File: src/rtl/cpu_pkg.sv
// ============================================================================
// Module      : cpu_pkg
// Description : Shared CPU types and constants: fetch FSM encoding, opcode
//               field position and default fetch-unit reset/step values.
// Revision    : 1.0 - initial release
// ============================================================================
`default_nettype none

package cpu_pkg;

  typedef enum logic [1:0] {
    IDLE  = 2'd0,
    FETCH = 2'd1,
    HOLD  = 2'd2
  } fetch_state_t;

  localparam int          OPCODE_MSB   = 31;
  localparam int          OPCODE_LSB   = 26;
  localparam logic [31:0] DEF_RESET_PC = 32'h0000_0000;
  localparam int          DEF_PC_STEP  = 4;

  function automatic logic [OPCODE_MSB-OPCODE_LSB:0] opcode_of(input logic [31:0] instr);
    return instr[OPCODE_MSB:OPCODE_LSB];
  endfunction

endpackage

`default_nettype wire

File: src/rtl/fetch_pc_reg.sv
// ============================================================================
// Module      : fetch_pc_reg
// Description : Program counter register with sequential-step and target load.
// Revision    : 1.0 - initial release
// ============================================================================
`default_nettype none

module fetch_pc_reg #(
  parameter int                ADDR_W   = 32,
  parameter logic [ADDR_W-1:0] RESET_PC = '0,
  parameter int                PC_STEP  = 4
) (
  input  logic              clock,
  input  logic              reset,
  input  logic              load_seq,
  input  logic              load_target,
  input  logic [ADDR_W-1:0] target,
  output logic [ADDR_W-1:0] pc,
  output logic [ADDR_W-1:0] pc_next_seq
);

  localparam logic [ADDR_W-1:0] c_step = ADDR_W'(PC_STEP);

  logic [ADDR_W-1:0] r_pc;

  // A target load always overrides the sequential step.
  always_ff @(posedge clock) begin
    if (reset) begin
      r_pc <= RESET_PC;
    end else if (load_target) begin
      r_pc <= target;
    end else if (load_seq) begin
      r_pc <= r_pc + c_step;
    end
  end

  assign pc          = r_pc;
  assign pc_next_seq = r_pc + c_step;

endmodule

`default_nettype wire

File: src/rtl/instr_fetch_unit.sv
// ============================================================================
// Module      : instr_fetch_unit
// Description : Multicycle fetch stage: PC, memory read, IR latch, redirects.
//               Optional IFU_PERF_CNT_EN adds perf_fetched / perf_stall.
// Revision    : 1.0 - initial release
// ============================================================================
`default_nettype none

module instr_fetch_unit
  import cpu_pkg::*;
#(
  parameter int                ADDR_W   = 32,
  parameter logic [ADDR_W-1:0] RESET_PC = ADDR_W'(DEF_RESET_PC),
  parameter int                PC_STEP  = DEF_PC_STEP
) (
  input  logic              clock,
  input  logic              reset,
  output logic              mem_req,
  output logic [ADDR_W-1:0] mem_addr,
  input  logic [31:0]       mem_rdata,
  input  logic              mem_ready,
  output logic [31:0]       ir,
  output logic              ir_valid,
  input  logic              ir_accept,
  input  logic              redirect_valid,
  input  logic [ADDR_W-1:0] redirect_target,
  output logic [ADDR_W-1:0] pc,
`ifdef IFU_PERF_CNT_EN
  output logic [31:0]       perf_fetched,
  output logic [31:0]       perf_stall,
`endif
  output logic [ADDR_W-1:0] pc_next_seq
);

  fetch_state_t      r_state;
  fetch_state_t      w_state_next;
  logic [31:0]       r_ir;
  logic              r_ir_valid;
  logic              r_squash;
  logic [ADDR_W-1:0] r_pend_target;

  logic              w_load_seq;
  logic              w_load_target;
  logic [ADDR_W-1:0] w_target;
  logic              w_ir_load;
  logic              w_ir_clr;
  logic              w_squash_set;
  logic              w_squash_clr;

  fetch_pc_reg #(
    .ADDR_W   (ADDR_W),
    .RESET_PC (RESET_PC),
    .PC_STEP  (PC_STEP)
  ) u_pc_reg (
    .clock       (clock),
    .reset       (reset),
    .load_seq    (w_load_seq),
    .load_target (w_load_target),
    .target      (w_target),
    .pc          (pc),
    .pc_next_seq (pc_next_seq)
  );

  always_ff @(posedge clock) begin
    if (reset) begin
      r_state <= IDLE;
    end else begin
      r_state <= w_state_next;
    end
  end

  always_comb begin
    w_state_next  = r_state;
    w_load_seq    = 1'b0;
    w_load_target = 1'b0;
    w_target      = redirect_target;
    w_ir_load     = 1'b0;
    w_ir_clr      = 1'b0;
    w_squash_set  = 1'b0;
    w_squash_clr  = 1'b0;
    case (r_state)
      IDLE: begin
        w_state_next = FETCH;
      end
      FETCH: begin
        if (mem_ready) begin
          // A redirect pending or arriving now makes the returned word stale.
          if (r_squash || redirect_valid) begin
            w_load_target = 1'b1;
            w_squash_clr  = 1'b1;
            if (!redirect_valid) begin
              w_target = r_pend_target;
            end
          end else begin
            w_ir_load    = 1'b1;
            w_state_next = HOLD;
          end
        end else if (redirect_valid) begin
          w_squash_set = 1'b1;
        end
      end
      HOLD: begin
        if (redirect_valid) begin
          w_load_target = 1'b1;
          w_ir_clr      = 1'b1;
          w_state_next  = FETCH;
        end else if (ir_accept) begin
          w_load_seq    = 1'b1;
          w_ir_clr      = 1'b1;
          w_state_next  = FETCH;
        end
      end
      default: begin
        w_state_next = IDLE;
      end
    endcase
  end

  always_ff @(posedge clock) begin
    if (reset) begin
      r_ir          <= 32'h0;
      r_ir_valid    <= 1'b0;
      r_squash      <= 1'b0;
      r_pend_target <= '0;
    end else begin
      if (w_ir_load) begin
        r_ir       <= mem_rdata;
        r_ir_valid <= 1'b1;
      end else if (w_ir_clr) begin
        r_ir_valid <= 1'b0;
      end
      if (w_squash_set) begin
        r_squash      <= 1'b1;
        r_pend_target <= redirect_target;
      end else if (w_squash_clr) begin
        r_squash      <= 1'b0;
      end
    end
  end

  assign mem_req  = (r_state == FETCH);
  assign mem_addr = pc;
  assign ir       = r_ir;
  assign ir_valid = r_ir_valid;

`ifdef IFU_PERF_CNT_EN
  logic [31:0] r_perf_fetched;
  logic [31:0] r_perf_stall;

  always_ff @(posedge clock) begin
    if (reset) begin
      r_perf_fetched <= 32'h0;
      r_perf_stall   <= 32'h0;
    end else begin
      if (w_ir_load) begin
        r_perf_fetched <= r_perf_fetched + 32'd1;
      end
      if ((r_state == FETCH) && !mem_ready) begin
        r_perf_stall <= r_perf_stall + 32'd1;
      end
    end
  end

  assign perf_fetched = r_perf_fetched;
  assign perf_stall   = r_perf_stall;
`endif

endmodule

`default_nettype wire
File: config.mk
export PLATFORM = ihp-sg13g2
export DESIGN_NAME = instr_fetch_unit
export DESIGN_NICKNAME = d
export VERILOG_FILES = /design/src/rtl/cpu_pkg.sv /design/src/rtl/fetch_pc_reg.sv /design/src/rtl/instr_fetch_unit.sv
export SDC_FILE = /design/constraint.sdc
export NUM_CORES = 1
export LEC_CHECK = 0
export ABC_AREA = 1
export BUFFER_PORTS_ARGS = -buffer_cell sg13g2_buf_2
export CORE_ASPECT_RATIO = 1.25
export CORE_MARGIN = 25
export CORE_UTILIZATION = 50
export CTS_BUF_LIST = sg13g2_buf_16
export DETAILED_ROUTE_END_ITERATION = 10
export PLACE_DENSITY_LB_ADDON = 0.05
export SLEW_MARGIN = 40
export SYNTH_ARGS = -nofsm -noshare
export SYNTH_HDL_FRONTEND = slang
export SYNTH_SLANG_ARGS = --single-unit
File: constraint.sdc
create_clock -name clock -period 3 [get_ports clock]
set_clock_uncertainty 0.15 [all_clocks]
set_input_delay 0.3 -clock clock [delete_from_list [all_inputs] [get_ports clock]]
set_output_delay 0.3 -clock clock [all_outputs]
set_load 0.01 [all_outputs]
-- Word-level counts from Yosys, hierarchy flattened
Index checks and enable logic that the tools add are counted.
Widths: inputs -> output; s select.
- $add $sub $neg: 1
- multiply operators: 0
- divide/modulo/power cells: 0
- $lt $le $gt $ge: 0
- eq/ne operators: 5
- shift-type cells: 0
- mux-type cells: 30
- bitwise logic cells: 0
- reductions and logical operators: 6
- operators with widths (cell ; count):
    $mux 32 ; 6
    $add 32x3->32 const B ; 1
    $mux 1 ; 18
    $mux 2 ; 4
    $pmux 2 s3 ; 1
    $reduce_bool 2->1 ; 3
    $ne 3x3->1 const B ; 1
    $reduce_and 3->1 ; 1
    $eq 2x1->1 const B ; 1
    $eq 2x2->1 const B ; 1
    $logic_not 2->1 ; 1
    $ne 2x1->1 const B ; 1
    $ne 2x2->1 const B ; 1
    $pmux 1 s2 ; 1
    $logic_or 1x1->1 ; 1
- bits in registers: 100
- bits in latches: 0
- bits in writable memories: 0
- bits in read-only memories: 0
- input port bits: 69
- output and inout bits: 130
- logic and storage cells: 48
- memories: 0

-- Depth between registers and ports, before layout
Gate-level depths: netlist of run 1.
- depth in word-level cells: 6
- mapped depth: 15

-- Cells and area by module
Synthesis of run 1 repeated with hierarchy kept, for this count alone.
- cells, all modules: 778
- area total of the unflattened synthesis: 10887.1 um^2
- modules (own cells, without submodules) (module ; instances ; cells each ; area an instance (um^2) ; seq. area each (um^2)):
    instr_fetch_unit ; 1 ; 554 ; 7527.9 ; 3331.2
    fetch_pc_reg ; 1 ; 224 ; 3359.2 ; 1567.6

-- Worst setup path after synthesis of run 1
OpenSTA, ideal clock, no wires.
- path kind: register -> output
- start: register u_pc_reg.r_pc[3] (netlist: u_pc_reg.pc[3])
- end: output port pc_next_seq[30]
- data arrival time: 1795 ps
- data required time: 2550 ps
- slack: 755 ps
- stages on the path, launching flop included: 13
- path buffers: 0
- path through: dfrbpq_1 nand3_1 nor3_2 nand4_1 nor3_2 nand4_1 nor3_2 nand4_1 nor3_2 nand4_1 nand2_1 nand2_2 inv_1
- word-level cells in the longest chain between the ends: 1
- RTL lines (what ; line ; text):
    start: declaration ; fetch_pc_reg.sv:24 ; logic [ADDR_W-1:0] r_pc;
    start signal: assignment ; fetch_pc_reg.sv:31 ; r_pc <= target;
    start signal: assignment ; fetch_pc_reg.sv:33 ; r_pc <= r_pc + c_step;
    $add 32x3->32 ; fetch_pc_reg.sv:38 ; assign pc_next_seq = r_pc + c_step;
    end: declaration ; instr_fetch_unit.sv:32 ; output logic [ADDR_W-1:0] pc_next_seq
Every way passes these cells.

-- Worst setup path after layout of run 1
Same ends and word-level chain as after synthesis.

==> impl_metrics.csv, run 1 <==
group,metric,value,unit
detailed_routing,ant_nets,0,
detailed_routing,vias_per_cell,5.38,
sta,finalHoldViolations,0,
floorplan,fp.coreArea,19300,um2
critical_path,path_cells,"nand3_1, nor3_2, nand4_1, buf_2, nor3_2, nand4_1, nor3_2, nand4_1, nor3_2, nand4_1, nand2_1, nand2_2, inv_1, buf_2",
sta,slew_headroom,84.5,%
critical_path,crit_path_end_kind,"output pin",
finish,regArea,4900,um2
floorplan,die_area,36300,um2
synth,synth.area.mux_share,0,%
clocking,clkSinkCount,100,
sta,period_share,94.2,%
detailed_routing,finalWirelength,24900,um
grt,grt_util_metal3,12.8,%
grt,grt_pass1_vias,5248,
sta,slew_viol_final,0,
power,p_per_area,262,nW/um2
status,outcome,"finished with violations",
critical_path,worstPathMaxFanout,6,
floorplan,num_rows,41,
power,total_power,3410,uW
clocking,cts_buffers,17,
clocking,cts_htree_levels,4,
finish,final_common_cell,"buf_2",
synth,yosys.area_share.xor_xnor,2.51,%
critical_path,path_buf_inv,3,
clocking,root_buffer,"buf_16",
finish,final_area,13000,um2
clocking,cts_resized,0,
grt,grt.busiest_layer,"Metal2",
synth,synth_compound_area_share,24.4,%
placed_design,gp_congestion,0.606,
power,leakage,0.467,uW
clocking,holdBufCountCts,0,
synth,syn_inst,684,
grt,metal2_usage,25.1,%
critical_path,cp_top_family,"simple AND/OR/NAND/NOR gates",
detailed_routing,drtIter0Drc,263,
finish,nFillCells,1015,
detailed_routing,vias,5361,
floorplan,die_y,207,um
placed_design,post-place-ws,0.373,ns
detailed_routing,post_drt_wl_per_cell,25.0,um
synth,netlist_area,9840,um2
floorplan,die_w,175,um
grt,grt_util_all_layers,9.12,%
synth,synth_seq_cells,100,
clocking,clk_latency,0.22,ns
finish,drive_gt1_share,23.3,%
synth,ys_types,24,
grt,antenna_found_initial,0,
finish,final_util,67.2,%
critical_path,crit_path_max_incr_delay,0.25,ns
critical_path,crit_path_start_kind,"flop",
grt,grt_max_degree,17,
critical_path,crit_required,2.55,ns
grt,grt_first_pass_wirelength,36900,um
placed_design,dpl_cell_area,12100,um2
detailed_routing,dr_wl_metal4,618,um
run,max-cap-violations,0,
synth,avgSynthCellArea,14.4,um2
min_path,hp-class,"in -> reg",
placed_design,place_hpwl,20800,um
synth,yosys.area.top_type,"dfrbpq_1",
sta,drv_fanout,1,
finish,final_cell_mix,"buf_2, a21oi_1, o21ai_1",
finish,multi_input_area,3710,um2
grt,grt_use_metal4,0,%
synth,ys_seq_area_share,49.8,%
synth,yosysWarnings,1,
status,violations,"fanout limit",
synth,synth_area_leaders,"dfrbpq_1, a21oi_1, o21ai_1",
finish,num_antenna_cells,0,
detailed_routing,dr.pass1.iters,4,
floorplan,initial_core_util,50.9,%
clocking,cts_tree,"built",
detailed_routing,route.detailed.drc,0,
detailed_routing,routed-wl-metal3,10000,um
critical_path,crit_type,"reg -> out",
finish,nNetsFinal,1055,
synth,yosysTopAreaCellShare,49.8,%
detailed_routing,metal2_length,14300,um
clocking,cts.path.max_buffers,2,
floorplan,pin_count,199,
clocking,clk_pin_slew_worst_paths,0.03,ns
floorplan,taps,0,
sta,fin_hold_ws,0.0925,ns
sta,layout_min_cycle_time,2.83,ns
critical_path,arrival,2.38,ns
sta,fmax,354,MHz
sta,worst_slack,0.174,ns
sta,setup_viol,0,
finish,area_growth,32.1,%
synth,yosys.area_share.simple,10.8,%
critical_path,cp_slowest_cell,"nand4_1",
sta,worst_pin_slew,0.389,ns
power,max-vdd-ir-drop,6.92,mV
grt,grt-ovfl-total,0,
placed_design,port_buffers,198,
synth,synth_comb_area_leader,"compound AO/OA/AOI/OAI gates",
==> cells by family (layout without fill, tap and decap cells) <==
kind of cell	Yosys count	in the layout
compound gates	260	260
buf+inv	180	393
simple gates	126	126
flops	100	100
xor+xnor	17	17
other cells	1	100
==> metrics by stage <==
step / instances / TNS [ns]
3_5_place_dp: 962 / 0
5_1_grt: 996 / -0.0152
3_3_place_gp: 962 / 0
2_1_floorplan: 783 / 0
6_report: 996 / 0
4_1_cts: 991 / 0
==> final cells by class <==
class / count / area share [%]
sequential: 100 / 37.7
multi-input combinational: 403 / 28.6
timing repair buffer: 265 / 17.6
clock buffer: 17 / 5.93
tie: 100 / 5.58
inverter: 99 / 4.14
clock inverter: 12 / 0.502
==> Yosys cell counts (all sizes together) <==
cell / count
a21o: 1
nand3b: 1
o21ai: 119
inv: 99
nand2b: 2
xnor2: 12
a221oi: 6
nand2: 75
nand3: 7
buf: 81
nor3: 11
tiehi: 1
and2: 2
nand4: 7
nor2: 18
xor2: 5
dfrbpq: 100
nor2b: 3
a21oi: 134
==> sequential cells by signal, summed over array words and instances (netlist names) <==
signal and flops:
r_pend_target 32, ir_valid 1, r_squash 1, u_pc_reg.pc 32, ir 32, r_state 2
==> power breakdown <==
part	switching, uW	total (uW)	internal (uW)
registers	24.3	1910	1880
logic	166	270	104
clock network	402	1230	829
total	592	3410	2820
==> routing by layer <==
layer   vias up  part of all wire (%)
Metal1     2809                     -
Metal2     2443                    57
Metal3      109                    40
Metal4        0                   2.5
Metal5        -                     0
==> timing repair <==
item	CTS	global route
hold endpoints to repair	0	0
setup buffers	0	5
endpoints found under the setup margin	0	4
==> tightest hold or removal path: cells and delay by family <==
| kind | cells | cell delay [ns] |
|---|---|---|
| compound gates | 1 | 0.04 |
| buf+inv | 2 | 0.09 |
==> path summary, 6_finish.rpt <==
kind / from / depth (start not counted) / end / slack, ns
worst min-delay path: mem_rdata[4] / 3 / ir[4] / 0.09
worst min register to register: r_pend_target[11] / 2 / r_pend_target[11] / 0.14
worst max register to register: u_pc_reg.pc[3] / 15 / u_pc_reg.pc[30] / 0.53
worst max-delay path: u_pc_reg.pc[3] / 14 / pc_next_seq[30] / 0.17
(Power assumes the default switching activity.)
==> inputs of run 2 (changes only) <==
CELL_PAD_IN_SITES_DETAIL_PLACEMENT = 0   (was default)
CELL_PAD_IN_SITES_GLOBAL_PLACEMENT = 2   (was default)
CORE_UTILIZATION = 31   (was 50)
RECOVER_POWER = 50   (was default)
==> run 2 against run 1 <==
The run still ends with fanout limit unresolved. Setup slack improved by 0.048 ns. Routed wire length rose by 12%. Register-to-register slack better by 0.06 ns. Via count is 2.2% lower. Total power is 0.39% higher. Clock power about the same. Hold slack gained 0.0020 ns. Global-route usage decreased by 2.0 points. Maximum frequency up 1.7%. Die area is 44% higher. Highest routed layer unchanged.
==> impl_metrics.csv, run 2 (synthesis gave the netlist of run 1 again) <==
group,metric,value,unit
sta,worst_pin_slew,0.444,ns
critical_path,timing.rr.start,"u_pc_reg.pc[3]",
floorplan,num_rows,52,
detailed_routing,ant_nets,0,
finish,drive_gt1_share,13.2,%
clocking,cts.path.max_buffers,2,
critical_path,crit_required,2.55,ns
grt,metal2_usage,17.6,%
grt,grt-ovfl-total,0,
floorplan,initial_core_util,31.5,%
floorplan,pin_count,199,
finish,final_util,41.2,%
critical_path,crit_type,"reg -> out",
placed_design,post-place-ws,0.396,ns
floorplan,fp.coreArea,31200,um2
finish,final_common_cell,"buf_1",
clocking,cts_tree,"built",
floorplan,die_w,209,um
finish,area_growth,30.8,%
grt,grt_max_degree,17,
detailed_routing,vias,5241,
status,outcome,"finished with violations",
detailed_routing,drtIter0Drc,213,
min_path,min-delay-start,"mem_rdata[24]",
clocking,holdBufCountCts,0,
clocking,cts_buffers,17,
finish,nNetsFinal,1062,
min_path,hp-class,"in -> reg",
sta,rsz0062_at_grt,"yes",
clocking,cts_htree_levels,4,
detailed_routing,post_drt_wl_per_cell,27.8,um
floorplan,die_area,52200,um2
detailed_routing,route.detailed.drc,0,
placed_design,port_buffers,198,
sta,fmax,360,MHz
sta,drv_fanout,1,
critical_path,regToRegSetupSlack,0.59,ns
detailed_routing,dr.pass1.iters,4,
critical_path,worstPathMaxFanout,6,
min_path,hold_depth,3,
finish,num_antenna_cells,0,
sta,setup_viol,0,
placed_design,gp_congestion,0.557,
clocking,postCtsSetupBuffers,0,
min_path,min_to,"ir[24]",
grt,grt_use_metal4,0,%
critical_path,r2r_end,"u_pc_reg.pc[31]",
floorplan,die_y,249,um
sta,slew_headroom,82.3,%
power,p_per_area,266,nW/um2
critical_path,arrival,2.33,ns
clocking,root_buffer,"buf_16",
critical_path,crit_path_start_kind,"flop",
run,max-cap-violations,0,
clocking,cts_resized,0,
sta,worst_slack,0.222,ns
grt,grt_util_all_layers,7.10,%
clocking,clk_latency,0.22,ns
clocking,clkSinkCount,100,
grt,grt_util_metal3,11.5,%
sta,finalHoldViolations,0,
grt,antenna_found_initial,0,
floorplan,taps,0,
sta,period_share,92.6,%
clocking,clk_pin_slew_worst_paths,0.03,ns
detailed_routing,finalWirelength,27900,um
power,leakage,1.19,uW
critical_path,ff2ff_path_depth,16,
grt,grt_pass1_vias,5383,
sta,layout_min_cycle_time,2.78,ns
placed_design,place_hpwl,23600,um
power,max-vdd-ir-drop,4.12,mV
sta,slew_viol_final,0,
status,violations,"fanout limit",
critical_path,crit_path_end_kind,"output pin",
grt,grt.busiest_layer,"Metal2",
detailed_routing,vias_per_cell,5.23,
grt,grt_first_pass_wirelength,40700,um
finish,final_cell_mix,"buf_1, a21oi_1, o21ai_1",
## run 2: cell count changes in the layout (fill, tap and decap cells not counted), sizes merged
cell and change:
buf +7
## run 2: worst max path at each step
stage,from,depth (start not counted),slack (ns),end
after floorplan,u_pc_reg.pc[3],12,0.75,pc_next_seq[30]
after global placement,u_pc_reg.pc[3],14,0.47,pc_next_seq[31]
after CTS,u_pc_reg.pc[3],14,0.15,pc_next_seq[31]
after global routing,u_pc_reg.pc[2],13,-0.04,pc_next_seq[30]
after detailed placement,u_pc_reg.pc[3],14,0.40,pc_next_seq[31]
final,u_pc_reg.pc[3],15,0.22,pc_next_seq[31]
## run 2: stage by stage
step / instance area, um2 / hold WS [ns] / total power [uW] / TNS, ns / cells
after global routing: 12900 / 0.0699 / 3550 / -0.0438 / 1003
after detailed placement: 12200 / 0.134 / 2200 / 0 / 968
after CTS: 13000 / 0.0689 / 3480 / 0 / 997
after floorplan: 10600 / 0.118 / 2070 / 0 / 783
after global placement: 12200 / 0.129 / 2200 / 0 / 968
final: 12900 / 0.0945 / 3420 / 0 / 1003
## run 2: power breakdown
group	internal, uW	switching (uW)
sequential	1880	24.4
clock	830	419
combinational	94.4	170
total	2810	614
## run 2: worst max-delay path, stage by stage, from the launching register on
cell      delay [ns]
dfrbpq_1        0.24
nand2_1         0.12
nor3_2          0.11
nand4_1         0.12
buf_2           0.12
nor3_2          0.12
nand4_1         0.19
nor3_2          0.12
nand3_1         0.19
nor3_2          0.13
nand3_1         0.15
nor3_2          0.17
nand2_1         0.11
nand2_1         0.06
nand2_1         0.06
buf_2           0.09
## run 2: cell type report
type	instances	area (um2)
Clock inverter	12	65.3
Tie cell	100	726
Fill cell	2073	18400
Clock buffer	17	771
Inverter	99	539
Multi-Input combinational cell	403	3710
Timing Repair Buffer	272	2160
Sequential cell	100	4900
## run 2: per-layer routing
layer | wire length, um | up-vias
Metal1 | - | 2826
Metal2 | 14600 | 2365
Metal3 | 12900 | 50
Metal4 | 301 | 0
Metal5 | 0 | -
==> inputs of run 3 (changes only) <==
ABC_AREA = default   (was 1)
CORE_UTILIZATION = 33   (was 31)
==> run 3 against run 2 <==
The flow still finishes with violations (fanout limit). Count of clock-buffer cells in the layout unchanged. Hold slack improved by 0.0074 ns. Cell area increased by 6.4%. Maximum frequency increased by 14%. Die area increased by 4.1%. Cell count increased by 3.2%. Via count increased by 11%. Combinational power increased by 14%. Setup slack improved by 0.34 ns. Routed wire length increased by 8.8%. Sequential power about the same. Largest cell class is now multi-input gates. Highest routed layer is now Metal5.
==> impl_metrics.csv, run 3 <==
group,metric,value,unit
status,outcome,"finished with violations",
status,violations,"fanout limit",
grt,antenna_found_initial,0,
synth,yosys-top-cells-count,"nand2_1, dfrbpq_1, a21oi_1",
power,p_per_area,253,nW/um2
run,max-cap-violations,0,
floorplan,initial_core_util,33.9,%
sta,setup_viol,0,
synth,syn_inst,744,
critical_path,worstPathMaxFanout,7,
power,max-vdd-ir-drop,6.43,mV
power,leakage,1.22,uW
floorplan,fp.coreArea,32600,um2
clocking,root_buffer,"buf_16",
sta,layout_min_cycle_time,2.44,ns
detailed_routing,dr.pass1.iters,5,
grt,grt-ovfl-total,0,
clocking,clk_latency,0.22,ns
clocking,clkSinkCount,100,
synth,yosysWarnings,1,
clocking,holdBufCountCts,0,
detailed_routing,finalWirelength,30300,um
detailed_routing,vias,5816,
synth,ys_seq_area_share,44.4,%
grt,grt_util_all_layers,7.37,%
detailed_routing,post_drt_wl_per_cell,29.3,um
finish,final_common_cell,"buf_1",
floorplan,taps,0,
synth,yosys.area.top_type,"dfrbpq_1",
sta,slew_viol_final,0,
synth,yosysTopAreaCellShare,44.4,%
critical_path,crit_path_start_kind,"flop",
finish,instances_no_fill,1035,
clocking,clk_pin_slew_worst_paths,0.03,ns
placed_design,post-place-cells,1006,
synth,synth_seq_cells,100,
sta,finalHoldViolations,0,
sta,fin_hold_ws,0.102,ns
critical_path,arrival,1.99,ns
finish,multi_input_area,4980,um2
placed_design,port_buffers,198,
sta,rsz0062_at_grt,"no",
clocking,cts_tree,"built",
synth,synthFlopType,"dfrbpq_1",
finish,regArea,4900,um2
detailed_routing,drtIter0Drc,250,
finish,drive_gt1_share,11.2,%
placed_design,gp_congestion,0.572,
finish,num_antenna_cells,0,
clocking,cts_resized,0,
synth,avgSynthCellArea,14.8,um2
floorplan,die_w,214,um
floorplan,num_rows,53,
floorplan,die_y,254,um
finish,nNetsFinal,1094,
detailed_routing,route.detailed.drc,0,
critical_path,crit_type,"reg -> out",
finish,final_cell_mix,"buf_1, nand2_1, dfrbpq_1, tiehi, buf_2",
grt,grt_max_degree,17,
grt,grt_first_pass_wirelength,44400,um
sta,fmax,410,MHz
detailed_routing,vias_per_cell,5.62,
synth,ys_types,33,
clocking,cts.path.max_buffers,2,
sta,drv_fanout,1,
critical_path,crit_path_end_kind,"output pin",
sta,setup_tns,0,ns
floorplan,die_area,54300,um2
critical_path,crit_required,2.55,ns
finish,final_util,42.0,%
sta,period_share,81.3,%
sta,slew_headroom,83.0,%
floorplan,pin_count,199,
finish,nFillCells,2146,
clocking,cts_buffers,17,
synth,synth.most_common_cell,"nand2_1",
synth,synth_area_leaders,"dfrbpq_1, nand2_1, a21oi_1",
grt,grt_pass1_vias,5996,
clocking,cts_htree_levels,4,
synth,netlist_area,11000,um2
sta,worst_slack,0.562,ns
placed_design,place_hpwl,25000,um
clocking,postCtsSetupBuffers,0,
sta,worst_pin_slew,0.426,ns
detailed_routing,ant_nets,0,
finish,area_growth,24.1,%
placed_design,post-place-ws,0.828,ns
min_path,hp-class,"in -> reg",
-- run 3: changes by cell type after synthesis, sizes merged, moves of 8 or more --
cell	delta
nor2	+31
mux2	+27
buf	+27
nor2b	+17
a22oi	+26
inv	-79
o21ai	-85
nand2	+66
nand4	+8
a21oi	-46
and4	+8
nor4	+13
xnor2	+8
nand3	+9
-- run 3: stage by stage --
stage,power (uW),cell area (um2)
finish,3460,13700
global route,3590,13700
CTS,3510,13900
detailed placement,2240,13100
global placement,2240,13100
floorplan,2100,11800
-- run 3: power breakdown --
part | switching [uW] | internal, uW | total [uW]
Clock | 423 | 830 | 1250
Combinational | 183 | 118 | 301
Sequential | 30.9 | 1880 | 1910
-- run 3: final cells by class --
type | count | area share [%]
Multi-Input combinational cell | 514 | 36.4
Sequential cell | 100 | 35.8
Timing Repair Buffer | 272 | 15.7
Clock buffer | 17 | 5.63
Tie cell | 100 | 5.30
Inverter | 20 | 0.794
Clock inverter | 12 | 0.477
-- run 3: path summary, 6_finish.rpt --
path | to | slack [ns] | from | cells past startpoint
min | ir[27] | 0.10 | mem_rdata[27] | 3
max | pc_next_seq[31] | 0.56 | u_pc_reg.pc[5] | 6
min reg2reg | r_pend_target[24] | 0.15 | r_pend_target[24] | 2
max reg2reg | u_pc_reg.pc[31] | 0.96 | u_pc_reg.pc[5] | 6
-- run 3: per-layer routing --
metal | part of all wire [%] | vias to the layer above | wire length [um] | GRT usage (%)
Metal1 | - | 3035 | - | -
Metal2 | 50 | 2690 | 15000 | 16.9
Metal3 | 48 | 88 | 14700 | 12.8
Metal4 | 1.9 | 3 | 584 | 0.128
Metal5 | 0.0099 | - | 3 | 0
-- run 3: kinds of logic (layout without fill, tap and decap cells) --
kind of cell	Yosys count	in the layout	share of synthesized area, %
other	1	100	0.0658
xor gates and xnor gates	28	28	3.68
buffers and inverters	129	321	10.4
DFF	100	100	44.4
muxes	27	27	4.44
AOI/OAI and AO/OA	157	157	13.8
and+or+nand+nor	302	302	23.3
-- run 3: worst max-delay path, stage by stage (launching register included) --
cell      delay [ns]
dfrbpq_1        0.18
buf_1           0.15
nand4_1         0.32
nor4_1          0.39
nand4_1         0.44
xnor2_1         0.18
buf_2           0.11
